===== src/rtl/mem_arbiter_if.sv =====
// Bundle of requester, response and memory-side signals shared by mem_arbiter.
// The arbiter sits on the slave side; requesters and the memory use the other modports.
interface mem_arbiter_if #(
  parameter int ADDR_W = 8
);
  logic [1:0]        req_valid;
  logic [1:0]        req_ready;
  logic [1:0]        req_we;
  logic [1:0]        req_lock;
  logic [ADDR_W-1:0] req_addr0;
  logic [ADDR_W-1:0] req_addr1;
  logic [31:0]       req_wdata0;
  logic [31:0]       req_wdata1;
  logic [1:0]        resp_valid;
  logic [31:0]       resp_rdata0;
  logic [31:0]       resp_rdata1;
  logic              mem_wr_en;
  logic [ADDR_W-1:0] mem_addr_pt;
  logic [31:0]       mem_wr_data;
  logic [31:0]       mem_rd_data;

  modport slave (
    input  req_valid, req_we, req_lock, req_addr0, req_addr1, req_wdata0, req_wdata1,
    input  mem_rd_data,
    output req_ready, resp_valid, resp_rdata0, resp_rdata1,
    output mem_wr_en, mem_addr_pt, mem_wr_data
  );

  modport master (
    output req_valid, req_we, req_lock, req_addr0, req_addr1, req_wdata0, req_wdata1,
    input  req_ready, resp_valid, resp_rdata0, resp_rdata1
  );

  modport mem_side (
    input  mem_wr_en, mem_addr_pt, mem_wr_data,
    output mem_rd_data
  );
endinterface


===== src/rtl/mem_arbiter.sv =====
// Two-port round-robin arbiter for a single-port memory, with a bounded lock
// for back-to-back accesses and a registered one-cycle response per transfer.
module mem_arbiter #(
  parameter int DEPTH    = 256,
  parameter int ADDR_W   = $clog2(DEPTH),
  parameter int MAX_HOLD = 4
) (
  input  logic          clk,
  input  logic          rst,
  mem_arbiter_if.slave  bus
);
  localparam int CNT_W = $clog2(MAX_HOLD + 1);
  localparam int CNT_X = CNT_W + 1;

  if (MAX_HOLD < 1 || (64'd1 << ADDR_W) < DEPTH) begin : g_bad_param
    $error("mem_arbiter: MAX_HOLD must be >= 1 and ADDR_W must cover DEPTH");
  end

  logic             prio;
  logic             last;
  logic [CNT_W-1:0] hold_cnt;

  logic             xfer;
  logic             gnt;
  logic             gnt_lock;
  logic [1:0]       ready;
  logic [CNT_X-1:0] cnt_n;

  logic [1:0]       resp_valid_q;
  logic [31:0]      resp_rdata0_q;
  logic [31:0]      resp_rdata1_q;

  // NOTE: every always_comb output gets a default first so no path leaves it
  // unassigned, which would otherwise infer a latch.
  always_comb begin
    xfer     = |bus.req_valid;
    gnt      = bus.req_valid[1] & (~bus.req_valid[0] | prio);
    ready    = '0;
    if (xfer) ready[gnt] = 1'b1;
    gnt_lock = bus.req_lock[gnt];
    cnt_n    = (gnt == last) ? CNT_X'(hold_cnt) + CNT_X'(1) : CNT_X'(1);

    // With no grant gnt is 0, so address/wdata fall back to port 0.
    bus.mem_addr_pt = gnt ? bus.req_addr1  : bus.req_addr0;
    bus.mem_wr_data = gnt ? bus.req_wdata1 : bus.req_wdata0;
    bus.mem_wr_en   = xfer & bus.req_we[gnt];
  end

  assign bus.req_ready   = ready;
  assign bus.resp_valid  = resp_valid_q;
  assign bus.resp_rdata0 = resp_rdata0_q;
  assign bus.resp_rdata1 = resp_rdata1_q;

  // NOTE: sequential state uses non-blocking assignments so every register
  // samples pre-edge values regardless of statement order.
  always_ff @(posedge clk) begin
    if (rst) begin
      prio          <= 1'b0;
      last          <= 1'b0;
      hold_cnt      <= '0;
      resp_valid_q  <= 2'b00;
      resp_rdata0_q <= '0;
      resp_rdata1_q <= '0;
    end else begin
      resp_valid_q <= 2'b00;
      if (xfer) begin
        resp_valid_q[gnt] <= 1'b1;
        if (gnt) resp_rdata1_q <= bus.req_we[1] ? 32'd0 : bus.mem_rd_data;
        else     resp_rdata0_q <= bus.req_we[0] ? 32'd0 : bus.mem_rd_data;

        prio <= (gnt_lock && cnt_n < CNT_X'(MAX_HOLD)) ? gnt : ~gnt;
        // Saturating at MAX_HOLD keeps the count in range while a lone
        // locked requester runs on; beyond the bound the outcome is the same.
        if (!gnt_lock)                     hold_cnt <= '0;
        else if (cnt_n > CNT_X'(MAX_HOLD)) hold_cnt <= CNT_W'(MAX_HOLD);
        else                               hold_cnt <= cnt_n[CNT_W-1:0];
        last <= gnt;
      end
    end
  end
endmodule

===== src/flat_wrapper.sv =====
// flat-port wrapper written by rule: the top's interface ports become plain ports
module mem_arbiter_flat 
#(
  parameter int DEPTH    = 256,
  parameter int ADDR_W   = $clog2(DEPTH),
  parameter int MAX_HOLD = 4
)
  (clk, rst, bus_req_valid, bus_req_we, bus_req_lock, bus_req_addr0, bus_req_addr1, bus_req_wdata0, bus_req_wdata1, bus_mem_rd_data, bus_req_ready, bus_resp_valid, bus_resp_rdata0, bus_resp_rdata1, bus_mem_wr_en, bus_mem_addr_pt, bus_mem_wr_data);
  mem_arbiter_if #(.ADDR_W(ADDR_W)) bus_i ();
  input  logic clk;
  input  logic rst;
  input wire logic [$bits(bus_i.req_valid)-1:0] bus_req_valid;
  input wire logic [$bits(bus_i.req_we)-1:0] bus_req_we;
  input wire logic [$bits(bus_i.req_lock)-1:0] bus_req_lock;
  input wire logic [$bits(bus_i.req_addr0)-1:0] bus_req_addr0;
  input wire logic [$bits(bus_i.req_addr1)-1:0] bus_req_addr1;
  input wire logic [$bits(bus_i.req_wdata0)-1:0] bus_req_wdata0;
  input wire logic [$bits(bus_i.req_wdata1)-1:0] bus_req_wdata1;
  input wire logic [$bits(bus_i.mem_rd_data)-1:0] bus_mem_rd_data;
  output wire logic [$bits(bus_i.req_ready)-1:0] bus_req_ready;
  output wire logic [$bits(bus_i.resp_valid)-1:0] bus_resp_valid;
  output wire logic [$bits(bus_i.resp_rdata0)-1:0] bus_resp_rdata0;
  output wire logic [$bits(bus_i.resp_rdata1)-1:0] bus_resp_rdata1;
  output wire logic [$bits(bus_i.mem_wr_en)-1:0] bus_mem_wr_en;
  output wire logic [$bits(bus_i.mem_addr_pt)-1:0] bus_mem_addr_pt;
  output wire logic [$bits(bus_i.mem_wr_data)-1:0] bus_mem_wr_data;
  assign bus_i.req_valid = bus_req_valid;
  assign bus_i.req_we = bus_req_we;
  assign bus_i.req_lock = bus_req_lock;
  assign bus_i.req_addr0 = bus_req_addr0;
  assign bus_i.req_addr1 = bus_req_addr1;
  assign bus_i.req_wdata0 = bus_req_wdata0;
  assign bus_i.req_wdata1 = bus_req_wdata1;
  assign bus_i.mem_rd_data = bus_mem_rd_data;
  assign bus_req_ready = bus_i.req_ready;
  assign bus_resp_valid = bus_i.resp_valid;
  assign bus_resp_rdata0 = bus_i.resp_rdata0;
  assign bus_resp_rdata1 = bus_i.resp_rdata1;
  assign bus_mem_wr_en = bus_i.mem_wr_en;
  assign bus_mem_addr_pt = bus_i.mem_addr_pt;
  assign bus_mem_wr_data = bus_i.mem_wr_data;
  mem_arbiter #(.DEPTH(DEPTH), .ADDR_W(ADDR_W), .MAX_HOLD(MAX_HOLD)) u_core (.clk(clk), .rst(rst), .bus(bus_i));
endmodule

===== config.mk =====
export PLATFORM = ihp-sg13g2
export DESIGN_NAME = mem_arbiter_flat
export DESIGN_NICKNAME = d
export VERILOG_FILES = /design/src/rtl/mem_arbiter_if.sv /design/src/rtl/mem_arbiter.sv /design/src/flat_wrapper.sv
export SDC_FILE = /design/constraint.sdc
export NUM_CORES = 1
export LEC_CHECK = 0
export BUFFER_PORTS_ARGS = -buffer_cell sg13g2_buf_2
export CORE_ASPECT_RATIO = 1.25
export CORE_MARGIN = 25
export CORE_UTILIZATION = 49
export DETAILED_ROUTE_END_ITERATION = 8
export PLACE_DENSITY = 0.87
export SLEW_MARGIN = 0
export SYNTH_ARGS = -nofsm -noshare
export SYNTH_HDL_FRONTEND = slang
export SYNTH_SLANG_ARGS = --single-unit

===== constraint.sdc =====
create_clock -name clk -period 1.6 [get_ports clk]
set_clock_uncertainty 0.05 [all_clocks]
set_input_delay 0.16 -clock clk [delete_from_list [all_inputs] [get_ports clk]]
set_output_delay 0.16 -clock clk [all_outputs]
set_load 0.01 [all_outputs]

# Word-level counts from Yosys, hierarchy flattened
# Cells that the tools add are included.
# op_classes
n_addsub	1
mul	0
n_div	0
magnitude_cmp	4
eq_ne	1
shifts	0
n_mux	15
bitwise_logic	5
n_reduce_logical	5
# ops
op	n
$mux 32	3
$mux 8	1
$mux 1	6
$mux 3	2
$add 3x1->4 const B	1
$gt 4x3->1 const B	1
$lt 4x3->1 const B	1
$mux 4	1
$reduce_and 2->1	2
$and 1x1->1	2
$logic_and 1x1->1	2
$lt 1x2->1 const B	1
$mux 2	1
$not 1->1	2
$reduce_or 2->1	1
$demux 1 s1	1
$eq 1x1->1	1
$ge 1x1->1 const B	1
$or 1x1->1	1
# totals
register_bits	71
latch_bits	0
mem_bits_rw	0
rom_bits	0
output_inout_bits	109
wordCells	37
memories	0

# Longest topological paths before layout
# Gate-level depths: netlist of the first run.
# logic_depth
depth_word	8
depth_mapped	7
depth_no_buf	5

# Worst setup path after synthesis of the first run
# No wires, ideal clock.
# synth_path
path_type	register -> output
startpoint	register u_core.prio
endpoint	output port bus_mem_addr_pt[0]
arrival_ns	0.805
required_ns	1.390
slack_ns	0.585
stages_incl_launch_ff	6
path_cell_list	dfrbpq_1 -> nand2b_2 -> nand2_2 -> inv_2 -> buf_8 -> mux2_1
# synth_via
elab_chain_cells	3
# synth_lines
item	line_no	source
start: declaration	mem_arbiter.sv:19	logic prio;
start signal: assignment	mem_arbiter.sv:71	prio <= (gnt_lock && cnt_n < CNT_X'(MAX_HOLD)) ? gnt : ~gnt;
$or 1x1->1	mem_arbiter.sv:37	gnt = bus.req_valid[1] & (~bus.req_valid[0] | prio);
$and 1x1->1	mem_arbiter.sv:37	
$mux 8	mem_arbiter.sv:44	bus.mem_addr_pt = gnt ? bus.req_addr1 : bus.req_addr0;
end: declaration	flat_wrapper.sv:25	output wire logic [$bits(bus_i.mem_addr_pt)-1:0] bus_mem_addr_pt;
# No other way between the ends.

# Final worst setup path of the first run
# layout_path
startpoint	register u_core.prio
endpoint	output port bus_mem_wr_data[30]
# layout_via
elab_chain_cells	3
# layout_lines
item	line_no	source
$or 1x1->1	mem_arbiter.sv:37	
$and 1x1->1	mem_arbiter.sv:37	
$mux 32	mem_arbiter.sv:45	bus.mem_wr_data = gnt ? bus.req_wdata1 : bus.req_wdata0;
end: declaration	flat_wrapper.sv:26	output wire logic [$bits(bus_i.mem_wr_data)-1:0] bus_mem_wr_data;
# No other way between the ends.

==> results.txt, run 1 <==
# nets final: 837
Slew Viols, Final: 0
I/O pin cnt: 229
CTS clock-pin slew for the worst setup and hold paths: 0.03 ns
Total CTS buffers: 17
Initial antenna violation count: 0
TAP cells: 0
Metal4 WL: 809 um
Crit path max fanout: 8
Vias in the first global route: 3842
Footprint of the multi-input gates: 0.00234 sq mm
Setup crit start kind: flip-flop
Top post-synthesis cells by area: dfrbpq_1 (54%), mux2_1 (11%), o21ai_1 (8.6%), nand2_1 (7.7%), inv_1 (3.1%)
Cell variety after synth: 29
Drt wl/cell: 29.1 um
Metal3 Wirelength: 10.3 mm
CP max-delay cell: dfrbpq_2
Gr usage total: 10.4%
Worst-Skew Late Latency: 0.33 ns
Unrepaired setup endpoints after global routing: no
Initial Util: 50.6%
Top delay family on crit path: buffers and inverters
Final instance area: 0.00991 sq mm
Uppermost layer routed: Metal4
CORE AREA: 0.0127 sq mm
Synth Instances: 354
Synth-to-layout area growth: 54.3%
Vias: 3739
Most used cell, CP: buf_4
Max Clock Freq: 660 MHz
Worst-case clock buffer depth: 2
DP Area: 0.00888 sq mm
Die X: 152 um
Register area share after synthesis: 54.1%
Largest net degree at the start of global routing: 17
Crit path cell chain: nand2b_2, nand2_2, inv_4, buf_4, buf_4, mux2_1, buf_2
Fillers: 469
Reg-to-reg slack, setup: 0.15 ns
DRC violations left: 0
Drt via density: 5.16
PwrDens: 442 mW/mm^2
Final setup fails: 0
Die height: 178 um
Static Leak: 268 nW
Crit path DAT: 1.31 ns
First-pass GRT wire length: 30.2 mm
Synth Register Bits: 71
Syn. warnings: 1
Initial DRC count: 221
Total negative slack: 0 ns
ANT cells: 0
Max-fanout violation count: 1
Syn Area/Cell: 18.1 sq um
Hold slack: 0.0783 ns
Row Count: 33
Layout cell share with drive strength beyond 1: 35.8%
Critical path class: flip-flop to output port
WP data required: 1.39 ns
MaxCap Viol Count: 0
Status: complete, but fails checks
Full die area: 0.0271 sq mm
CTS root buf: buf_4
CTS tree: done
Crit share post-route: 94.8%
WP buf/inv: 4
Gr ovfl total: 0
Placer Congestion: 0.664
Metal2 WL: 9.97 mm
Setup ws final: 0.0839 ns
Storage element area: 0.00348 sq mm
Synth area leader: dfrbpq_1
Kind of end point of the critical path: output port
Post-synth top area share: 54.1%
Largest vdd supply drop: 6.57 mV
Number of detailed-route iterations in the first pass: 4
Least-Margin Pin Slew: 0.220 ns
H-tree depth: 4
Syn Std Cell Area: 0.00642 sq mm
Worst slew margin: 91.2%
Place WS: 0.234 ns
Fin. Hold Viols: 0
Clk sinks: 71
Number of port buffers: 228
DPL Wire Length: 16.9 mm
Detail Route Antenna Nets: 0
Post-layout min period: 1.52 ns
Failing checks: max-fanout violations
Biggest cell delay along the critical path: 0.20 ns
Final wirelength: 21.0 mm
Class of the worst hold path: input port to flip-flop
==> through the flow <==
step	power (W)	std cells	util [%]
finish	0.00438	724	78.1
global route	0.00453	724	78.1
CTS	0.00438	723	78.0
detailed placement	0.00306	662	70.0
global placement	0.00305	662	70.0
floorplan	0.00280	424	-
==> metal layers <==
layer / vias up / GRT usage, %
Metal5: - / 0
Metal1: 1887 / -
Metal2: 1739 / 24.4
Metal4: 0 / 0.576
Metal3: 113 / 17.5
==> synth_stat cells, drive strengths merged <==
| cell type | number |
|---|---|
| a21o | 2 |
| o21ai | 61 |
| nor3 | 1 |
| nand2b | 2 |
| nand3b | 11 |
| nand3 | 3 |
| a22oi | 3 |
| and2 | 2 |
| or3 | 2 |
| a21oi | 14 |
| a221oi | 1 |
| tiehi | 1 |
| nand2 | 70 |
| or2 | 2 |
| mux2 | 41 |
| buf | 22 |
| nor2b | 3 |
| nor2 | 4 |
| inv | 38 |
| dfrbpq | 71 |
==> worst min-delay path, delay by kind of cell <==
kind	cells	cell delay, ns
buffers and inverters	1	0.09
AO/OA/AOI/OAI	1	0.04
AND/OR/NAND/NOR	2	0.13
==> layout make-up <==
class	instances	share of cell area, %
multi-input combinational	222	23.6
tie	71	5.20
clock inverter	9	0.494
timing repair buffer	296	29.5
clock buffer	17	3.95
sequential	71	35.1
inverter	38	2.14
==> worst paths after layout <==
| check | start | to | cells after the start |
|---|---|---|---|
| setup / recovery | u_core.prio$_SDFFE_PP0P_ | bus_mem_wr_data[30] | 7 |
| setup reg to reg | u_core.prio$_SDFFE_PP0P_ | u_core.bus.resp_rdata0[20]$_SDFFE_PP0P_ | 8 |
| hold / removal | bus_req_valid[0] | u_core.hold_cnt[1]$_SDFFE_PP0P_ | 4 |
| hold reg to reg | u_core.bus.resp_rdata0[11]$_SDFFE_PP0P_ | u_core.bus.resp_rdata0[11]$_SDFFE_PP0P_ | 2 |
==> what timing repair did <==
action / CTS / global route
resized for setup: 5 / 1
endpoints found under the hold margin: 63 / 0
hold buffers: 34 / 0
pin swaps: 1 / 0
setup endpoints to repair: 32 / 16
setup buffers: 1 / 1
==> where the power goes <==
group          switching [W]  internal (W)
logic               0.000283      0.000313
registers          0.0000257       0.00249
clock network       0.000497      0.000769
total               0.000806       0.00357
==> registers in the layout, summed over array words and instances, names as in the netlist <==
name	flops
u_core.last	1
u_core.bus.resp_rdata0	32
u_core.bus.resp_rdata1	32
u_core.bus.resp_valid	2
u_core.prio	1
u_core.hold_cnt	3
==> layout by cell type, fill, tap and decap left out, drive strengths merged, types with 4 or more instances in the layout <==
master,count
a21oi,14
buf,279
dfrbpq,71
dlygate4sd3,34
inv,47
mux2,41
nand2,70
nand3b,11
nor2,4
o21ai,61
tiehi,71
==> cells by family (layout without fill, tap and decap cells) <==
logic type | count (synthesis) | in the layout | share of synthesized area [%]
mux | 41 | 41 | 11.6
flops | 71 | 71 | 54.1
other cells | 1 | 71 | 0.113
simple gates | 100 | 100 | 13.0
buf+inv | 60 | 360 | 9.29
compound gates | 81 | 81 | 11.9
(Power assumes the default switching activity.)
==> run 2, diff against run 1 <==
--- a/config.mk
+++ b/config.mk
@@ -10,7 +10,9 @@
 export CORE_MARGIN = 25
 export CORE_UTILIZATION = 49
 export DETAILED_ROUTE_END_ITERATION = 8
+export MAX_ROUTING_LAYER = Metal4
 export PLACE_DENSITY = 0.87
+export RECOVER_POWER = 100
 export SLEW_MARGIN = 0
 export SYNTH_ARGS = -nofsm -noshare
 export SYNTH_HDL_FRONTEND = slang
==> results.txt, run 2 (synthesis results as in run 1) <==
Crit path DAT: 1.31 ns
Unrepaired setup endpoints after global routing: yes
# nets final: 837
Placer Congestion: 0.839
Fillers: 469
Gr ovfl total: 0
Least-Margin Pin Slew: 0.222 ns
ANT cells: 0
Worst slew margin: 91.1%
Initial antenna violation count: 0
Part of the power in combinational logic: 13.6%
Drt wl/cell: 29.1 um
Metal4 WL: 675 um
Int Power: 0.00357 W
PwrDens: 442 mW/mm^2
Sw Ratio: 18.4%
Total negative slack: 0 ns
Max-fanout violation count: 1
Critical path class: flip-flop to output port
First-pass GRT wire length: 30.3 mm
Fin. Hold Viols: 0
WP data required: 1.39 ns
DPL Wire Length: 16.9 mm
CTS clock-pin slew for the worst setup and hold paths: 0.03 ns
MaxCap Viol Count: 0
CTS root buf: buf_4
Synth-to-layout area growth: 54.3%
Clock power share: 28.9%
Drt via density: 5.16
Status: complete, but fails checks
TAP cells: 0
Crit path max fanout: 8
Row Count: 33
Worst-case clock buffer depth: 2
Die X: 152 um
Initial DRC count: 275
Clk sinks: 71
CORE AREA: 0.0127 sq mm
Crit share post-route: 94.9%
Failing checks: max-fanout violations
Number of port buffers: 228
Hold slack: 0.0824 ns
I/O pin cnt: 229
Layout cell share with drive strength beyond 1: 35.8%
Final setup fails: 0
Vias: 3737
Metal2 WL: 10.1 mm
Final wirelength: 21.1 mm
Most frequent cells in the layout: buf_2 (230), tiehi (71), dfrbpq_1 (70)
DRC violations left: 0
Post-layout min period: 1.52 ns
Metal3 Wirelength: 10.3 mm
H-tree depth: 4
Detail Route Antenna Nets: 0
Setup crit start kind: flip-flop
Total CTS buffers: 17
Most common cell after layout, fill and taps aside: buf_2
Slew Viols, Final: 0
Max Clock Freq: 658 MHz
Number of detailed-route iterations in the first pass: 4
Static Leak: 268 nW
CTS tree: done
Kind of end point of the critical path: output port
Largest vdd supply drop: 6.55 mV
Die height: 178 um
Gr usage total: 14.5%
NetSw: 0.000807 W
Class of the worst hold path: input port to flip-flop
Worst-Skew Late Latency: 0.33 ns
Initial Util: 50.6%
Full die area: 0.0271 sq mm
Final core area utilization: 78.1%
Flop pwr share: 57.4%
Vias in the first global route: 3826
Largest net degree at the start of global routing: 17
[run 2: power groups by stage]
stage / logic, W / clock network (W) / registers, W
finish: 0.000597 / 0.00127 / 0.00252
global route: 0.000642 / 0.00137 / 0.00252
CTS: 0.000583 / 0.00128 / 0.00251
detailed placement: 0.000525 / 0 / 0.00254
global placement: 0.000511 / 0 / 0.00254
floorplan: 0.000254 / 0 / 0.00255
[run 2: final timing paths]
kind                                           startpoint                                 endpoint  slack [ns]  depth (start not counted)
setup / recovery                 u_core.prio$_SDFFE_PP0P_                       bus_mem_wr_data[4]        0.08                          7
hold / removal                            bus_req_lock[0]          u_core.hold_cnt[1]$_SDFFE_PP0P_        0.08                          4
setup reg to reg                 u_core.prio$_SDFFE_PP0P_  u_core.bus.resp_rdata0[20]$_SDFFE_PP0P_        0.15                          8
hold reg to reg   u_core.bus.resp_rdata0[11]$_SDFFE_PP0P_  u_core.bus.resp_rdata0[11]$_SDFFE_PP0P_        0.23                          2
[run 2: cell type report]
cell class,count,area (sq um),area share [%]
clock buffer,17,392,3.95
timing repair buffer,296,2920,29.5
sequential,71,3480,35.1
clock inverter,9,49.0,0.494
tie,71,515,5.20
multi-input combinational,222,2340,23.6
inverter,38,212,2.14
[run 2: timing repair]
action | CTS | global route
gates resized for setup | 5 | 1
endpoints found under the setup margin | 32 | 16
setup buffers | 1 | 1
pin swaps | 1 | 0
endpoints found under the hold margin | 63 | 0
hold buffers | 34 | 0
[run 2: per-layer routing]
metal / share of wire, % / GRT usage, % / up-vias
Metal4: 3.2 / 0.322 / 0
Metal1: - / - / 1887
Metal3: 49 / 17.5 / 100
Metal5: 0 / - / -
Metal2: 48 / 24.8 / 1750
[run 2: critical path, stage by stage (launching register included)]
cell,delay (ns)
dfrbpq_2,0.20
nand2b_2,0.11
nand2_2,0.08
inv_4,0.06
buf_4,0.12
buf_1,0.12
mux2_1,0.19
buf_2,0.10
[run 2: per-stage QoR]
| stage | area (sq um) | total power (W) | cells | worst slack (ns) |
|---|---|---|---|---|
| 6_report | 9910 | 0.00438 | 724 | 0.0810 |
| 5_1_grt | 9910 | 0.00453 | 724 | -0.00241 |
| 4_1_cts | 9900 | 0.00438 | 723 | 0.0254 |
| 3_5_place_dp | 8880 | 0.00306 | 662 | 0.234 |
| 3_3_place_gp | 8880 | 0.00305 | 662 | 0.296 |
| 2_1_floorplan | 6930 | 0.00280 | 424 | 0.585 |
==> run 3, diff against run 2 <==
==> constraint.sdc (replaced) <==
create_clock -name clk -period 1.6 [get_ports clk]
set_clock_uncertainty 0.05 [all_clocks]
set_input_delay 0.08 -clock clk [delete_from_list [all_inputs] [get_ports clk]]
set_output_delay 0.08 -clock clk [all_outputs]
set_load 0.01 [all_outputs]
==> results.txt, run 3 (synthesis results as in run 1) <==
Status: complete, but fails checks
Failing checks: max-fanout violations
Most frequent cells in the layout: buf_2 (139), buf_1 (118), dfrbpq_1 (71), tiehi (71), nand2_1 (68)
Unrepaired setup endpoints after global routing: no
Largest net degree at the start of global routing: 17
Vias in the first global route: 3670
WP data required: 1.47 ns
Clk sinks: 71
Max Clock Freq: 662 MHz
Number of detailed-route iterations in the first pass: 4
Detail Route Antenna Nets: 0
Footprint of the multi-input gates: 0.00233 sq mm
Max-fanout violation count: 1
Row Count: 33
CTS clock-pin slew for the worst setup and hold paths: 0.03 ns
Synth-to-layout area growth: 51.8%
Total negative slack: 0 ns
Crit share post-route: 94.4%
CTS tree: done
Post-layout min period: 1.51 ns
First-pass GRT wire length: 29.7 mm
Drt wl/cell: 28.6 um
Placer Congestion: 0.839
Place WS: 0.247 ns
Die X: 152 um
TAP cells: 0
# nets final: 838
Vias: 3645
Slew Viols, Final: 0
MaxCap Viol Count: 0
Number of port buffers: 228
Initial Util: 50.6%
Class of the worst hold path: input port to flip-flop
Power Total: 0.00434 W
Initial antenna violation count: 0
Total CTS buffers: 17
Most common cell after layout, fill and taps aside: buf_2
DP Area: 0.00883 sq mm
Kind of end point of the critical path: output port
Worst-Skew Late Latency: 0.33 ns
Initial DRC count: 213
Drt via density: 5.03
CTS root buf: buf_4
Storage element area: 0.00348 sq mm
Fillers: 530
Worst-case clock buffer depth: 2
Final wirelength: 20.8 mm
Setup ws final: 0.0890 ns
Critical path class: input port to output port
Final setup fails: 0
I/O pin cnt: 229
Static Leak: 263 nW
Gr usage total: 14.2%
H-tree depth: 4
DPL Wire Length: 16.7 mm
ANT cells: 0
DRC violations left: 0
Setup crit start kind: input port
Largest vdd supply drop: 6.67 mV
Worst slew margin: 85.7%
Least-Margin Pin Slew: 0.357 ns
Fin. Hold Viols: 0
Crit path max fanout: 8
Full die area: 0.0271 sq mm
Final instance area: 0.00975 sq mm
PwrDens: 445 mW/mm^2
Layout cell share with drive strength beyond 1: 22.5%
Crit path DAT: 1.38 ns
Gr ovfl total: 0
Die height: 178 um
CORE AREA: 0.0127 sq mm
run 3: metal layers:
layer | vias to the layer above | routed length (um) | GRT usage, %
Metal5 | - | 0 | -
Metal4 | 0 | 554 | 0.0508
Metal3 | 102 | 10200 | 17.1
Metal2 | 1658 | 9980 | 24.3
Metal1 | 1885 | - | -
run 3: repair_timing:
action,CTS,global route
resized for setup,3,4
setup buffers,0,3
cloned,0,0
hold buffers,38,0
endpoints found under the hold margin,67,0
setup endpoints to repair,9,33
run 3: final cells by class:
class                      instances  share of cell area [%]
timing repair buffer             297                    28.5
tie                               71                    5.28
clock inverter                     9                   0.502
inverter                          38                    2.18
sequential                        71                    35.7
clock buffer                      17                    4.02
multi-input combinational        222                    23.9
run 3: worst paths after layout:
kind                            slack, ns                                      end                                   start  cells past startpoint
worst max-delay path                 0.09                      bus_mem_wr_data[24]                        bus_req_valid[1]                      9
worst min-delay path                 0.01  u_core.bus.resp_rdata0[19]$_SDFFE_PP0P_                           bus_req_we[0]                      3
worst max register to register       0.14  u_core.bus.resp_rdata0[20]$_SDFFE_PP0P_                u_core.prio$_SDFFE_PP0P_                      7
worst min register to register       0.23   u_core.bus.resp_rdata1[1]$_SDFFE_PP0P_  u_core.bus.resp_rdata1[1]$_SDFFE_PP0P_                      2
run 3: worst max-delay path: stages:
cell and delay (ns):
dlygate4sd3_1 0.35, buf_2 0.09, buf_1 0.14, nand2_2 0.13
inv_4 0.07, buf_1 0.14, buf_8 0.12, mux2_1 0.17
buf_2 0.10
run 3: through the flow:
| step | utilization [%] | cells | hold WS, ns |
|---|---|---|---|
| 2_1_floorplan | - | 424 | 0.140 |
| 3_3_place_gp | 69.5 | 657 | 0.200 |
| 3_5_place_dp | 69.5 | 658 | 0.204 |
| 4_1_cts | 78.0 | 722 | 0.00237 |
| 5_1_grt | 76.8 | 725 | 0.00405 |
| 6_report | 76.8 | 725 | 0.0109 |
run 3: power breakdown:
group / total, W / internal, W / switching, W
clock: 0.00126 / 0.000769 / 0.000492
combinational: 0.000567 / 0.000291 / 0.000276
sequential: 0.00251 / 0.00249 / 0.0000248
